**src/rtl/bcd_display_driver_pkg.sv**
```systemverilog
// Shared definitions for the BCD display driver.
//   - state_t      : conversion FSM encoding (IDLE, SHIFT, DONE)
//   - SEG_*        : active-low 7-segment patterns {g,f,e,d,c,b,a}
//   - NUM_DIGITS   : number of decimal digits shown (5 covers 0..65535)
//   - dabble_adjust: the "add 3 to every nibble >= 5" step of double dabble
package bcd_display_driver_pkg;

    localparam int NUM_DIGITS = 5;
    localparam int VAL_W      = 16;
    localparam int BCD_W      = 4 * NUM_DIGITS;
    localparam int CNT_W      = 4;

    typedef enum logic [1:0] {
        IDLE  = 2'd0,
        SHIFT = 2'd1,
        DONE  = 2'd2
    } state_t;

    localparam logic [6:0] SEG_0     = 7'h40;
    localparam logic [6:0] SEG_1     = 7'h79;
    localparam logic [6:0] SEG_2     = 7'h24;
    localparam logic [6:0] SEG_3     = 7'h30;
    localparam logic [6:0] SEG_4     = 7'h19;
    localparam logic [6:0] SEG_5     = 7'h12;
    localparam logic [6:0] SEG_6     = 7'h02;
    localparam logic [6:0] SEG_7     = 7'h78;
    localparam logic [6:0] SEG_8     = 7'h00;
    localparam logic [6:0] SEG_9     = 7'h10;
    localparam logic [6:0] SEG_BLANK = 7'h7F;

    // Pre-shift correction: any nibble that would reach 10 or more after
    // doubling is bumped by 3 so the carry lands in the next decade.
    function automatic logic [BCD_W-1:0] dabble_adjust(input logic [BCD_W-1:0] bcd);
        logic [BCD_W-1:0] res;
        res = bcd;
        for (int i = 0; i < NUM_DIGITS; i++) begin
            if (bcd[4*i +: 4] >= 4'd5) begin
                res[4*i +: 4] = bcd[4*i +: 4] + 4'd3;
            end
        end
        return res;
    endfunction

endpackage

```
**src/rtl/bcd_display_driver_seg7_decoder.sv**
```systemverilog
// Combinational BCD digit to 7-segment decoder, active-low segments.
//   Digit : 4-bit BCD digit (10..15 are treated as blank)
//   Blank : 1 forces all segments off
//   Seg   : {g,f,e,d,c,b,a}, 0 = segment lit
module seg7_decoder
    import bcd_display_driver_pkg::*;
(
    input  logic [3:0] Digit,
    input  logic       Blank,
    output logic [6:0] Seg
);

    always_comb begin
        Seg = SEG_BLANK;
        if (!Blank) begin
            case (Digit)
                4'd0:    Seg = SEG_0;
                4'd1:    Seg = SEG_1;
                4'd2:    Seg = SEG_2;
                4'd3:    Seg = SEG_3;
                4'd4:    Seg = SEG_4;
                4'd5:    Seg = SEG_5;
                4'd6:    Seg = SEG_6;
                4'd7:    Seg = SEG_7;
                4'd8:    Seg = SEG_8;
                4'd9:    Seg = SEG_9;
                default: Seg = SEG_BLANK;
            endcase
        end
    end

endmodule

```
**src/rtl/bcd_display_driver.sv**
```systemverilog
// Binary-to-BCD converter (double dabble) driving a 5-digit 7-segment display.
//   Clk       : system clock, rising edge
//   Rst       : asynchronous active-high reset
//   Start     : conversion request, sampled only in IDLE
//   Value     : 16-bit unsigned word to display
//   Busy      : high whenever the FSM is not IDLE
//   Done      : one-cycle pulse after the display registers update
//   Seg0..4   : active-low segments, Seg0 = units, Seg4 = ten-thousands
//   State     : current FSM state, for observation
//
// Handshake: Start acts as a valid with Busy as an inverted ready. A request
// is taken on the rising edge where the FSM is IDLE and Start=1; Start is
// ignored otherwise (no queuing). Value is captured only on that edge.
// Timing from accept edge k: shifts at k+1..k+16, display latch and Done
// at k+17, next accept possible at k+18.
module bcd_display_driver
    import bcd_display_driver_pkg::*;
#(
    parameter int BLANK_LEADING = 1
) (
    input  logic             Clk,
    input  logic             Rst,
    input  logic             Start,
    input  logic [VAL_W-1:0] Value,
    output logic             Busy,
    output logic             Done,
    output logic [6:0]       Seg0,
    output logic [6:0]       Seg1,
    output logic [6:0]       Seg2,
    output logic [6:0]       Seg3,
    output logic [6:0]       Seg4,
    output state_t           State
);

    state_t                 state, state_next;
    logic [VAL_W-1:0]       shift_q, shift_d;
    logic [BCD_W-1:0]       bcd_q, bcd_d;
    logic [CNT_W-1:0]       cnt_q, cnt_d;
    logic [BCD_W-1:0]       disp_q, disp_d;
    logic                   done_q, done_d;
    logic [BCD_W+VAL_W-1:0] shifted;

    logic [NUM_DIGITS-1:0]  blank;
    logic                   zero_run;
    logic [6:0]             seg_all [NUM_DIGITS];

    // ------------------------------------------------------------------
    // State and datapath registers
    // ------------------------------------------------------------------
    always_ff @(posedge Clk or posedge Rst) begin
        if (Rst) begin
            state   <= IDLE;
            shift_q <= '0;
            bcd_q   <= '0;
            cnt_q   <= '0;
            disp_q  <= '0;
            done_q  <= 1'b0;
        end else begin
            state   <= state_next;
            shift_q <= shift_d;
            bcd_q   <= bcd_d;
            cnt_q   <= cnt_d;
            disp_q  <= disp_d;
            done_q  <= done_d;
        end
    end

    // ------------------------------------------------------------------
    // Next-state and datapath logic
    // ------------------------------------------------------------------
    always_comb begin
        state_next = state;
        shift_d    = shift_q;
        bcd_d      = bcd_q;
        cnt_d      = cnt_q;
        disp_d     = disp_q;
        done_d     = 1'b0;
        shifted    = '0;

        case (state)
            IDLE: begin
                if (Start) begin
                    shift_d    = Value;
                    bcd_d      = '0;
                    cnt_d      = '0;
                    state_next = SHIFT;
                end
            end

            SHIFT: begin
                // Adjust first, then shift the combined {bcd, binary} word
                // one place left; the binary MSB enters the BCD LSB.
                shifted = {dabble_adjust(bcd_q), shift_q} << 1;
                bcd_d   = shifted[BCD_W+VAL_W-1:VAL_W];
                shift_d = shifted[VAL_W-1:0];
                cnt_d   = cnt_q + 4'd1;
                // The 16th shift is the one that wraps the counter 15 -> 0.
                if (cnt_q == 4'd15) begin
                    state_next = DONE;
                end
            end

            DONE: begin
                disp_d     = bcd_q;
                done_d     = 1'b1;
                state_next = IDLE;
            end

            default: begin
                state_next = IDLE;
            end
        endcase
    end

    assign Busy  = (state != IDLE);
    assign Done  = done_q;
    assign State = state;

    // ------------------------------------------------------------------
    // Leading-zero blanking: a digit above the units is blank only when it
    // and every higher digit are zero. Digit 0 always shows.
    // ------------------------------------------------------------------
    always_comb begin
        blank    = '0;
        zero_run = (BLANK_LEADING != 0);
        for (int i = NUM_DIGITS - 1; i >= 1; i--) begin
            zero_run = zero_run && (disp_q[4*i +: 4] == 4'd0);
            blank[i] = zero_run;
        end
    end

    for (genvar g = 0; g < NUM_DIGITS; g++) begin : g_dec
        seg7_decoder u_dec (
            .Digit (disp_q[4*g +: 4]),
            .Blank (blank[g]),
            .Seg   (seg_all[g])
        );
    end

    assign Seg0 = seg_all[0];
    assign Seg1 = seg_all[1];
    assign Seg2 = seg_all[2];
    assign Seg3 = seg_all[3];
    assign Seg4 = seg_all[4];

endmodule

```
**config.mk**
```make
export PLATFORM = asap7
export DESIGN_NAME = bcd_display_driver
export DESIGN_NICKNAME = d
export VERILOG_FILES = /design/src/rtl/bcd_display_driver_pkg.sv /design/src/rtl/bcd_display_driver_seg7_decoder.sv /design/src/rtl/bcd_display_driver.sv
export SDC_FILE = /design/constraint.sdc
export NUM_CORES = 1
export LEC_CHECK = 0
export BUFFER_PORTS_ARGS = -buffer_cell BUFx2_ASAP7_75t_R
export CAP_MARGIN = 20
export CELL_PAD_IN_SITES_DETAIL_PLACEMENT = 1
export CELL_PAD_IN_SITES_GLOBAL_PLACEMENT = 2
export CORE_ASPECT_RATIO = 1.1
export CORE_MARGIN = 1.5
export CORE_UTILIZATION = 35
export CORNER = TC
export DETAILED_ROUTE_END_ITERATION = 8
export MAX_ROUTING_LAYER = M5
export PLACE_DENSITY = 0.79
export SYNTH_ARGS = -nofsm -noshare
export SYNTH_HDL_FRONTEND = slang
export SYNTH_SLANG_ARGS = --single-unit
```
**constraint.sdc**
```tcl
# times in ps, capacitances in fF
create_clock -name Clk -period 200 [get_ports Clk]
set_input_delay 0 -clock Clk [delete_from_list [all_inputs] [get_ports Clk]]
set_output_delay 0 -clock Clk [all_outputs]
set_load 1 [all_outputs]
```
==> impl_metrics.tcl, run 1 <==
set metrics [dict create \
    grt.busiest_layer "M3" \
    start_kind "flip-flop" \
    io_buffers 57 \
    cts_max_level 3 \
    finClkSkew_ps 3.886 \
    reg2reg_slack_ps -31 \
    required_ps 200 \
    timing.final.hold_violations 0 \
    root_buffer "BUFx4" \
    slew_violations 0 \
    syn_inst 456 \
    grt_max_degree 48 \
    grt-ovfl-total 0 \
    synth_area_um2 60.84 \
    fmax_ghz 3.793 \
    diodes 0 \
    routedWlPerCell_um 1.927 \
    die_w_um 15.57 \
    reg2reg_depth 6 \
    routed_wirelength_um 1557 \
    area_growth_syn_to_layout_pct 44.91 \
    vias 5192 \
    drt_iter0_markers 134 \
    cts_buffers 9 \
    ys_seq_elements 63 \
    setup_viol 98 \
    whs_endpoint "cnt_q[3]$_DFFE_PP0P_" \
    crit_fanout 6 \
    core_area_um2 169.1 \
    dpl-instance-area_um2 73.51 \
    yosys.cell_types.count 34 \
    r2r_start "State[1]$_DFFE_PP0P_" \
    seq_area_um2 23.88 \
    grt_pass1_wl_um 2474 \
    rows 50 \
    power_mw 3.650 \
    multiInputGateArea_um2 33.21 \
    ys_seq_area_share_pct 39.25 \
    setup-tns-final_ps -2873 \
    ys.flop_type "DFFASRHQNx1" \
    clk_latency_ps 62 \
    yosys_warnings 1 \
    maxCapViolations 0 \
    hpwl_um 992.1 \
    die_area_um2 262.0 \
    grt_use_m4_pct 1.398 \
    reg2reg_to "shift_q[3]$_DFFE_PP0P_" \
    firstDrtPassIters 4 \
    ioPinCount 58 \
    avgSynthCellArea_um2 0.1334 \
    fillers 1200 \
    grt.m2_usage_pct 15.16 \
    start_util_pct 35.97 \
    grt_usage_pct 9.223 \
    post-route-period-util_pct 131.8 \
    synth-async-reset-ratio_pct 100.0 \
    gp_congestion 0.5612 \
    clock_sinks 63 \
    hold_depth 4 \
    arrival_ps 264 \
    p_leak_nw 81.30 \
    cts_tree "done" \
    hp-class "input port to flip-flop" \
    worst_slack_ps -63.62 \
    relSlewSlack_pct 71.52 \
    layout-drive-gt1-share_pct 51.27 \
    fin_nets 722 \
    path_clk_slew_ps 21 \
    route.detailed.drc 0 \
    power_density_nw_per_um2 41400 \
    ant_nets 0 \
    min_period_ps 263.6 \
    status "finished, violations left" \
    vias_per_cell 6.426 \
    die_h_um 16.83 \
    end_kind "output port" \
    worstHoldStart "Start" \
    first_global_vias 5057 \
    peakVddDrop_mv 9.032 \
    worstSetupPathType "flip-flop to output port" \
    clock_tree.buffer_depth 2 \
    violations "setup timing" \
    rsz0062_at_grt "yes" \
    dpl_worst_slack_ps -26.64 \
    globalRoutem3Util_pct 15.67 \
    postLayoutCellArea_um2 88.17 \
    worstMarginPinSlew_ps 91.12 \
]
## placed cells by master, fill, tap and decap left out, types with 2 or more instances in the layout
cell type,n
INVx2,9
AOI211x1,3
BUFx6f,43
AND3x1,10
AOI21x1,19
INVx8,2
BUFx4,10
NAND2x1,16
OAI22x1,12
BUFx10,3
BUFx12f,3
BUFx8,3
AO221x1,2
OAI21x1,11
INVx3,4
NOR2x1,12
AO21x1,49
AO32x1,6
AND2x2,3
DFFASRHQNx1,63
INVx1,33
XNOR2x2,8
NAND2x2,19
AND4x1,8
INVx4,3
BUFx3,102
AO22x1,2
OA21x2,45
OA211x2,24
AND2x4,6
OR3x1,33
OR2x2,5
TIEHIx1,63
BUFx2,61
NOR2x2,4
## area by class of cell
cell class / instances / area share [%]
inverter: 48 / 2.911
timing repair buffer: 210 / 23.43
sequential: 63 / 27.09
clock inverter: 1 / 0.08269
timing repair inverter: 2 / 0.1984
tap: 100 / 3.307
clock buffer: 15 / 2.183
multi-input combinational: 306 / 37.67
tie: 63 / 3.126
## cells in the mapped netlist, types with 9 or more instances
master	n	area, um2
AND2x2	9	0.7873
AND3x1	11	0.9623
AO21x1	49	4.287
AOI21x1	19	2.216
BUFx2	25	1.823
DFFASRHQNx1	63	23.88
INVx1	46	2.012
NAND2x1	35	3.062
NOR2x1	16	1.400
OA211x2	24	2.799
OA21x2	42	4.287
OAI21x1	11	1.283
OAI22x1	12	1.750
OR3x1	33	2.887
## repair_timing
item / CTS / global route
gates resized for setup: 115 / 31
hold endpoints to repair: 34 / 0
setup buffers: 27 / 11
pin swaps: 43 / 21
hold buffers: 38 / 0
setup endpoints to repair: 96 / 98
gates cloned: 14 / 0
## kinds of logic after synthesis
kind of cell    share of synthesized area, %
compound gates                         30.87
xor+xnor                               2.372
fa+ha+maj                             0.2157
buf+inv                                9.585
flops                                  39.25
other cells                          0.07189
simple gates                           17.64
## how the worst max path moves through the flow
stage / from / to / slack (ps)
2_1_floorplan: State[0]$_DFFE_PP0P_ / shift_q[10]$_DFFE_PP0P_ / -17
3_3_place_gp: State[0]$_DFFE_PP0P_ / disp_q[3]$_DFFE_PP0P_ / -25
3_5_place_dp: State[0]$_DFFE_PP0P_ / disp_q[3]$_DFFE_PP0P_ / -27
4_1_cts: disp_q[14]$_DFFE_PP0P_ / Seg2[0] / -67
5_1_grt: disp_q[14]$_DFFE_PP0P_ / Seg2[5] / -75
6_report: disp_q[16]$_DFFE_PP0P_ / Seg1[1] / -64
## per-stage QoR
| stage | hold WS, ps | instances | utilization [%] |
|---|---|---|---|
| after floorplan | 6.743 | 518 | - |
| final | 4.533 | 808 | 52.13 |
| after global routing | 1.617 | 808 | 52.13 |
| after CTS | 4.204 | 797 | 50.78 |
| after detailed placement | 19.81 | 702 | 43.47 |
| after global placement | 20.12 | 702 | 43.47 |
## worst max-delay path, stage by stage (launching register included)
cell and delay (ps):
DFFASRHQNx1 61, AND4x2 51, AND2x4 25, AO21x2 26, OR2x2 22, BUFx3 16
## power breakdown
group | leakage, nW | internal (mW) | total [mW] | switching [mW]
Sequential | 10.2 | 0.566 | 0.746 | 0.180
Combinational | 68.5 | 1.52 | 2.59 | 1.07
Clock | 2.55 | 0.179 | 0.313 | 0.134
## layer usage
layer / routed length [um] / vias to the layer above
M5: 36 / 0
M7: 0 / -
M3: 849 / 215
M6: 0 / 0
M1: - / 2016
M2: 586 / 2925
M4: 84 / 36
## flip-flops by register name, summed over array words and instances, names as in the netlist
register / count
cnt_q: 4
Done: 1
bcd_q: 20
State: 2
disp_q: 20
shift_q: 16
(Power assumes the default switching activity.)
==> run 2, diff against run 1 <==
--- a/config.mk
+++ b/config.mk
@@ -5,17 +5,18 @@
 export SDC_FILE = /design/constraint.sdc
 export NUM_CORES = 1
 export LEC_CHECK = 0
+export ABC_AREA = 1
 export BUFFER_PORTS_ARGS = -buffer_cell BUFx2_ASAP7_75t_R
 export CAP_MARGIN = 20
 export CELL_PAD_IN_SITES_DETAIL_PLACEMENT = 1
 export CELL_PAD_IN_SITES_GLOBAL_PLACEMENT = 2
 export CORE_ASPECT_RATIO = 1.1
 export CORE_MARGIN = 1.5
-export CORE_UTILIZATION = 35
+export CORE_UTILIZATION = 42
 export CORNER = TC
 export DETAILED_ROUTE_END_ITERATION = 8
 export MAX_ROUTING_LAYER = M5
-export PLACE_DENSITY = 0.79
+export PLACE_DENSITY = 0.88
 export SYNTH_ARGS = -nofsm -noshare
 export SYNTH_HDL_FRONTEND = slang
 export SYNTH_SLANG_ARGS = --single-unit
==> constraint.sdc (replaced) <==
# times in ps, capacitances in fF
create_clock -name Clk -period 310 [get_ports Clk]
set_input_delay 0 -clock Clk [delete_from_list [all_inputs] [get_ports Clk]]
set_output_delay 0 -clock Clk [all_outputs]
set_load 1 [all_outputs]
==> run 2 against run 1 <==
Against the previous run: the run now ends clean; utilization is 0.27 points lower; register-to-register slack improved by 82 ps; area after synthesis about the same.
==> impl_metrics.tcl, run 2 <==
set metrics [dict create \
    finClkSkew_ps 3.312 \
    gp_congestion 0.5465 \
    rsz0062_at_grt "no" \
    fin_nets 632 \
    layout_common_cells "98 x BUFx2, 63 x DFFASRHQNx1, 63 x TIEHIx1, 61 x NAND2x1, 55 x NOR2x1" \
    synth_common_cells "63 x DFFASRHQNx1, 61 x NAND2x1, 56 x NOR2x1" \
    cp_cell_sequence "NAND2x1 -> NOR2x1 -> AOI21x1 -> OAI21x1 -> BUFx2" \
    timing.hold.ws_ps 8.607 \
    route.detailed.drc 0 \
    hpwl_um 828.6 \
    arrival_ps 296 \
    reg.largest.list "bcd_q (20), disp_q (20), shift_q (16)" \
    end_kind "output port" \
    setup-tns-final_ps 0 \
    fmax_ghz 3.379 \
    relSlewSlack_pct 52.94 \
    crit_fanout 6 \
    cts_max_level 3 \
    power_density_nw_per_um2 25080 \
    io_buffers 57 \
    start_kind "flip-flop" \
    path_delay_family "flip-flops" \
    slew_violations 0 \
    peakVddDrop_mv 4.755 \
    ys_top_cells_by_area "DFFASRHQNx1 39%, OAI21x1 10%, NAND2x1 8.8%, NOR2x1 8.1%, AO21x1 6.9%" \
    grt_pass1_wl_um 1923 \
    maxCapViolations 0 \
    diodes 0 \
    ys_seq_elements 63 \
    die_h_um 15.62 \
    core_area_um2 142.2 \
    drt_iter0_markers 86 \
    die_w_um 14.47 \
    routedWlPerCell_um 1.594 \
    firstDrtPassIters 2 \
    required_ps 310 \
    synth_top_area_share_pct 39.28 \
    yosys.cell_types.count 32 \
    timing.final.hold_violations 0 \
    slowest_stage "DFFASRHQNx1" \
    ioPinCount 58 \
    grt-ovfl-total 0 \
    root_buffer "BUFx4" \
    power_mw 1.849 \
    grt_max_degree 42 \
    post-route-period-util_pct 95.47 \
    clock_tree.buffer_depth 2 \
    worstSetupPathType "flip-flop to output port" \
    hp-class "input port to flip-flop" \
    clock_sinks 63 \
    synth.largest_area_cell "DFFASRHQNx1" \
    grt_usage_pct 8.341 \
    avgSynthCellArea_um2 0.1333 \
    yosysMostFrequentCell "DFFASRHQNx1" \
    yosys_warnings 1 \
    min_period_ps 296.0 \
    worstMarginPinSlew_ps 150.6 \
    mostFrequentLayoutCell "BUFx2" \
    first_global_vias 4131 \
    vias 4260 \
    syn_inst 456 \
    clk_latency_ps 62 \
    cts_buffers 9 \
    layout-drive-gt1-share_pct 29.50 \
    slowest_delay_ps 81 \
    critPathBufInv 1 \
    post-route-util_pct 51.86 \
    path_clk_slew_ps 20 \
    ant_nets 0 \
    ys.flop_type "DFFASRHQNx1" \
    synth-async-reset-ratio_pct 100.0 \
    ys_seq_area_share_pct 39.28 \
    synth_area_um2 60.80 \
    vias_per_cell 6.008 \
    routed_wirelength_um 1130 \
    rows 46 \
    die_area_um2 226.0 \
    cts_tree "done" \
    setup_viol 0 \
    p_leak_nw 48.73 \
    start_util_pct 42.76 \
    area_growth_syn_to_layout_pct 21.27 \
    status "complete, no violations" \
]
## run 2: cell types whose count changed after synthesis, sizes merged, moves of 23 or more
cell and delta:
OA211 -23, OAI21 +43, NAND2 +27, NOR2 +40
OA21 -34, OR3 -31
## run 2: logic make-up (layout without fill, tap and decap cells)
group / count (synthesis) / in the layout / synth area share [%]
other cells: 1 / 63 / 0.07194
xor+xnor: 12 / 12 / 3.165
simple gates: 148 / 148 / 22.47
compound gates: 153 / 153 / 27.03
flops: 63 / 63 / 39.28
buf+inv: 79 / 178 / 7.986
## run 2: path summary, 6_finish.rpt
check	start	to	slack, ps	cells past startpoint
min in group asynchronous	Rst	shift_q[7]$_DFFE_PP0P_	16	5
max in group asynchronous	Rst	disp_q[4]$_DFFE_PP0P_	198	6
min	Value[0]	shift_q[0]$_DFFE_PP0P_	9	5
min reg2reg	cnt_q[1]$_DFFE_PP0P_	cnt_q[1]$_DFFE_PP0P_	61	1
max	disp_q[12]$_DFFE_PP0P_	Seg3[2]	14	5
max reg2reg	State[1]$_DFFE_PP0P_	shift_q[10]$_DFFE_PP0P_	52	5
## run 2: cell type report
type                       count  area, um2
timing repair buffer         106      8.136
sequential                    63      23.88
fill                        1051      68.45
tie                           63      2.756
multi-input combinational    313      32.08
tap                           92      2.683
clock buffer                  15      1.589
inverter                      57      2.610
## run 2: worst min-delay path, cell delays in order
cell,delay [ps]
BUFx2,15
BUFx2,17
BUFx2,17
AO22x1,18
BUFx2,18
## run 2: repair_timing
action	4_1_cts	5_1_grt
endpoints found under the setup margin	6	18
pin swaps	1	0
endpoints found under the hold margin	48	1
hold buffers	36	1
setup buffers	4	2
resized for setup	0	1
## run 2: report_power, final
group	switching [mW]	internal (mW)	total [mW]
registers	0.126	0.361	0.486
logic	0.640	0.556	1.20
clock network	0.0788	0.0886	0.167
total	0.844	1.00	1.85
## run 2: metrics by stage
stage          setup WS (ps)  cells  instance area [um2]
2_1_floorplan          86.26    518                63.51
5_1_grt               0.7259    709                73.73
6_report               14.04    709                73.73
3_5_place_dp           62.26    651                68.80
3_3_place_gp           67.56    651                68.80
4_1_cts                4.086    706                73.42
## run 2: routing by layer
layer	global-route usage (%)	up-vias	wire, um
M4	2.226	29	82
M2	14.32	2352	457
M1	-	1719	-
M6	-	0	0
M5	2.142	0	30
M7	-	-	0
M3	12.63	160	559
==> run 3, diff against run 2 <==
--- a/config.mk
+++ b/config.mk
@@ -17,6 +17,7 @@
 export DETAILED_ROUTE_END_ITERATION = 8
 export MAX_ROUTING_LAYER = M5
 export PLACE_DENSITY = 0.88
+export REMOVE_ABC_BUFFERS = 1
 export SYNTH_ARGS = -nofsm -noshare
 export SYNTH_HDL_FRONTEND = slang
 export SYNTH_SLANG_ARGS = --single-unit
==> run 3 against run 2 <==
Against the previous run: die area is the same; register-to-register slack gained 9 ps; count of clock-buffer cells in the layout is the same; critical path type unchanged; critical endpoint is now Seg1[2]; largest cell class unchanged.
==> impl_metrics.tcl, run 3 (same netlist as run 2, synthesis figures left out) <==
set metrics [dict create \
    status "complete, no violations" \
    relSlewSlack_pct 45.90 \
    start_kind "flip-flop" \
    ant_nets 0 \
    swShare_pct 45.33 \
    instances_no_fill 710 \
    fillers 1067 \
    area_growth_syn_to_layout_pct 21.65 \
    grt_usage_pct 8.254 \
    cts_tree "done" \
    dpl_worst_slack_ps 65.61 \
    p_leak_nw 49.21 \
    arrival_ps 292 \
    power_frac_comb_pct 65.0 \
    route.detailed.drc 0 \
    internal_power_mw 1.021 \
    grt_max_degree 42 \
    first_global_vias 4266 \
    setup_viol 0 \
    fmax_ghz 3.419 \
    cts_max_level 3 \
    layout_common_cells "96 x BUFx2, 63 x DFFASRHQNx1, 63 x TIEHIx1, 61 x NAND2x1, 56 x NOR2x1" \
    cts_resized 0 \
    worstSetupPathType "flip-flop to output port" \
    root_buffer "BUFx4" \
    die_h_um 15.62 \
    routedWlPerCell_um 1.575 \
    gp_congestion 0.5544 \
    routed-wl-m4_um 67 \
    drt-m2-wl_um 458 \
    fin_nets 633 \
    slowest_delay_ps 88 \
    hpwl_um 827.3 \
    p_sw_mw 0.8463 \
    min_period_ps 292.5 \
    peakVddDrop_mv 4.666 \
    layout-drive-gt1-share_pct 29.45 \
    worstMarginPinSlew_ps 173.1 \
    dp_cells 652 \
    ioPinCount 58 \
    firstDrtPassIters 2 \
    grt-ovfl-total 0 \
    postLayoutCellArea_um2 73.96 \
    die_area_um2 226.0 \
    cts_buffers 9 \
    setup-tns-final_ps 0 \
    hp-class "input port to flip-flop" \
    io_buffers 57 \
    maxCapViolations 0 \
    diodes 0 \
    vias_per_cell 5.910 \
    start_util_pct 42.76 \
    clock_tree.buffer_depth 2 \
    core_area_um2 142.2 \
    clk_latency_ps 60 \
    mostFrequentLayoutCell "BUFx2" \
    cp_cell_sequence "NAND2x1 -> NOR2x1 -> NAND3x2 -> BUFx6f -> OAI21x1 -> BUFx2" \
    vias 4196 \
    clock_sinks 63 \
    drt_iter0_markers 90 \
    grt_pass1_wl_um 1924 \
    reg.largest.list "bcd_q (20), disp_q (20), shift_q (16)" \
    slowest_stage "DFFASRHQNx1" \
    timing.final.hold_violations 0 \
    seqPwrFrac_pct 25.8 \
    slew_violations 0 \
    end_kind "output port" \
    crit_fanout 12 \
    path_clk_slew_ps 20 \
    m3WireLength_um 567 \
    required_ps 310 \
    routed_wirelength_um 1118 \
    rows 46 \
    rsz0062_at_grt "no" \
    worst_slack_ps 17.52 \
    post-route-period-util_pct 94.35 \
    dpl-instance-area_um2 68.95 \
    power_mw 1.867 \
    die_w_um 14.47 \
    finClkSkew_ps 3.066 \
    p_clk_share_pct 9.2 \
    power_density_nw_per_um2 25240 \
]
[run 3: worst max-delay path, delay by kind of cell, from the launching register on]
family,cells,cell delay [ps]
compound gates,1,12
buf+inv,2,51
flops,1,88
simple gates,3,78
[run 3: worst paths after layout]
check | startpoint | end | slack [ps] | cells past startpoint
worst min register to register | cnt_q[1]$_DFFE_PP0P_ | cnt_q[1]$_DFFE_PP0P_ | 61 | 1
min in group asynchronous | Rst | shift_q[14]$_DFFE_PP0P_ | 11 | 4
worst min-delay path | Value[0] | shift_q[0]$_DFFE_PP0P_ | 10 | 5
max in group asynchronous | Rst | disp_q[17]$_DFFE_PP0P_ | 199 | 5
worst max register to register | State[1]$_DFFE_PP0P_ | shift_q[4]$_DFFE_PP0P_ | 60 | 5
worst max-delay path | disp_q[9]$_DFFE_PP0P_ | Seg1[2] | 18 | 6
[run 3: area by class of cell]
cell class	count	area (um2)	area share, %
clock buffers	15	1.662	2.247
inverters	57	2.610	3.528
multi-input cells	313	32.02	43.29
flip-flops and latches	63	23.88	32.29
well taps	92	2.683	3.627
tie cells	63	2.756	3.726
repair buffers	107	8.354	11.30
[run 3: power by group through the flow]
stage                     sequential, mW  clock (mW)  combinational, mW
after floorplan                    0.480           0              0.916
after global placement             0.489           0               1.17
after detailed placement           0.492           0               1.19
after CTS                          0.487       0.176               1.21
after global routing               0.493       0.183               1.29
final                              0.482       0.172               1.21
[run 3: repair_timing]
| action | in CTS | in global routing |
|---|---|---|
| cloned | 0 | 0 |
| setup buffers | 1 | 6 |
| hold buffers | 36 | 0 |
| pin swaps | 0 | 1 |
| endpoints found under the setup margin | 7 | 18 |
| hold endpoints to repair | 54 | 0 |
[run 3: metal layers]
| layer | up-vias | part of all wire (%) | GRT usage, % |
|---|---|---|---|
| M7 | - | 0 | - |
| M6 | 0 | 0 | - |
| M5 | 0 | 2.1 | 1.764 |
| M4 | 30 | 6.0 | 2.139 |
| M3 | 123 | 51 | 13.35 |
| M2 | 2322 | 41 | 13.52 |
| M1 | 1721 | - | - |
[run 3: per-stage QoR]
| step | hold slack, ps | utilization, % |
|---|---|---|
| 6_report | 9.591 | 52.02 |
| 3_3_place_gp | 24.99 | 48.49 |
| 3_5_place_dp | 24.64 | 48.49 |
| 4_1_cts | 6.428 | 51.61 |
| 5_1_grt | 5.237 | 52.02 |
| 2_1_floorplan | 6.743 | - |
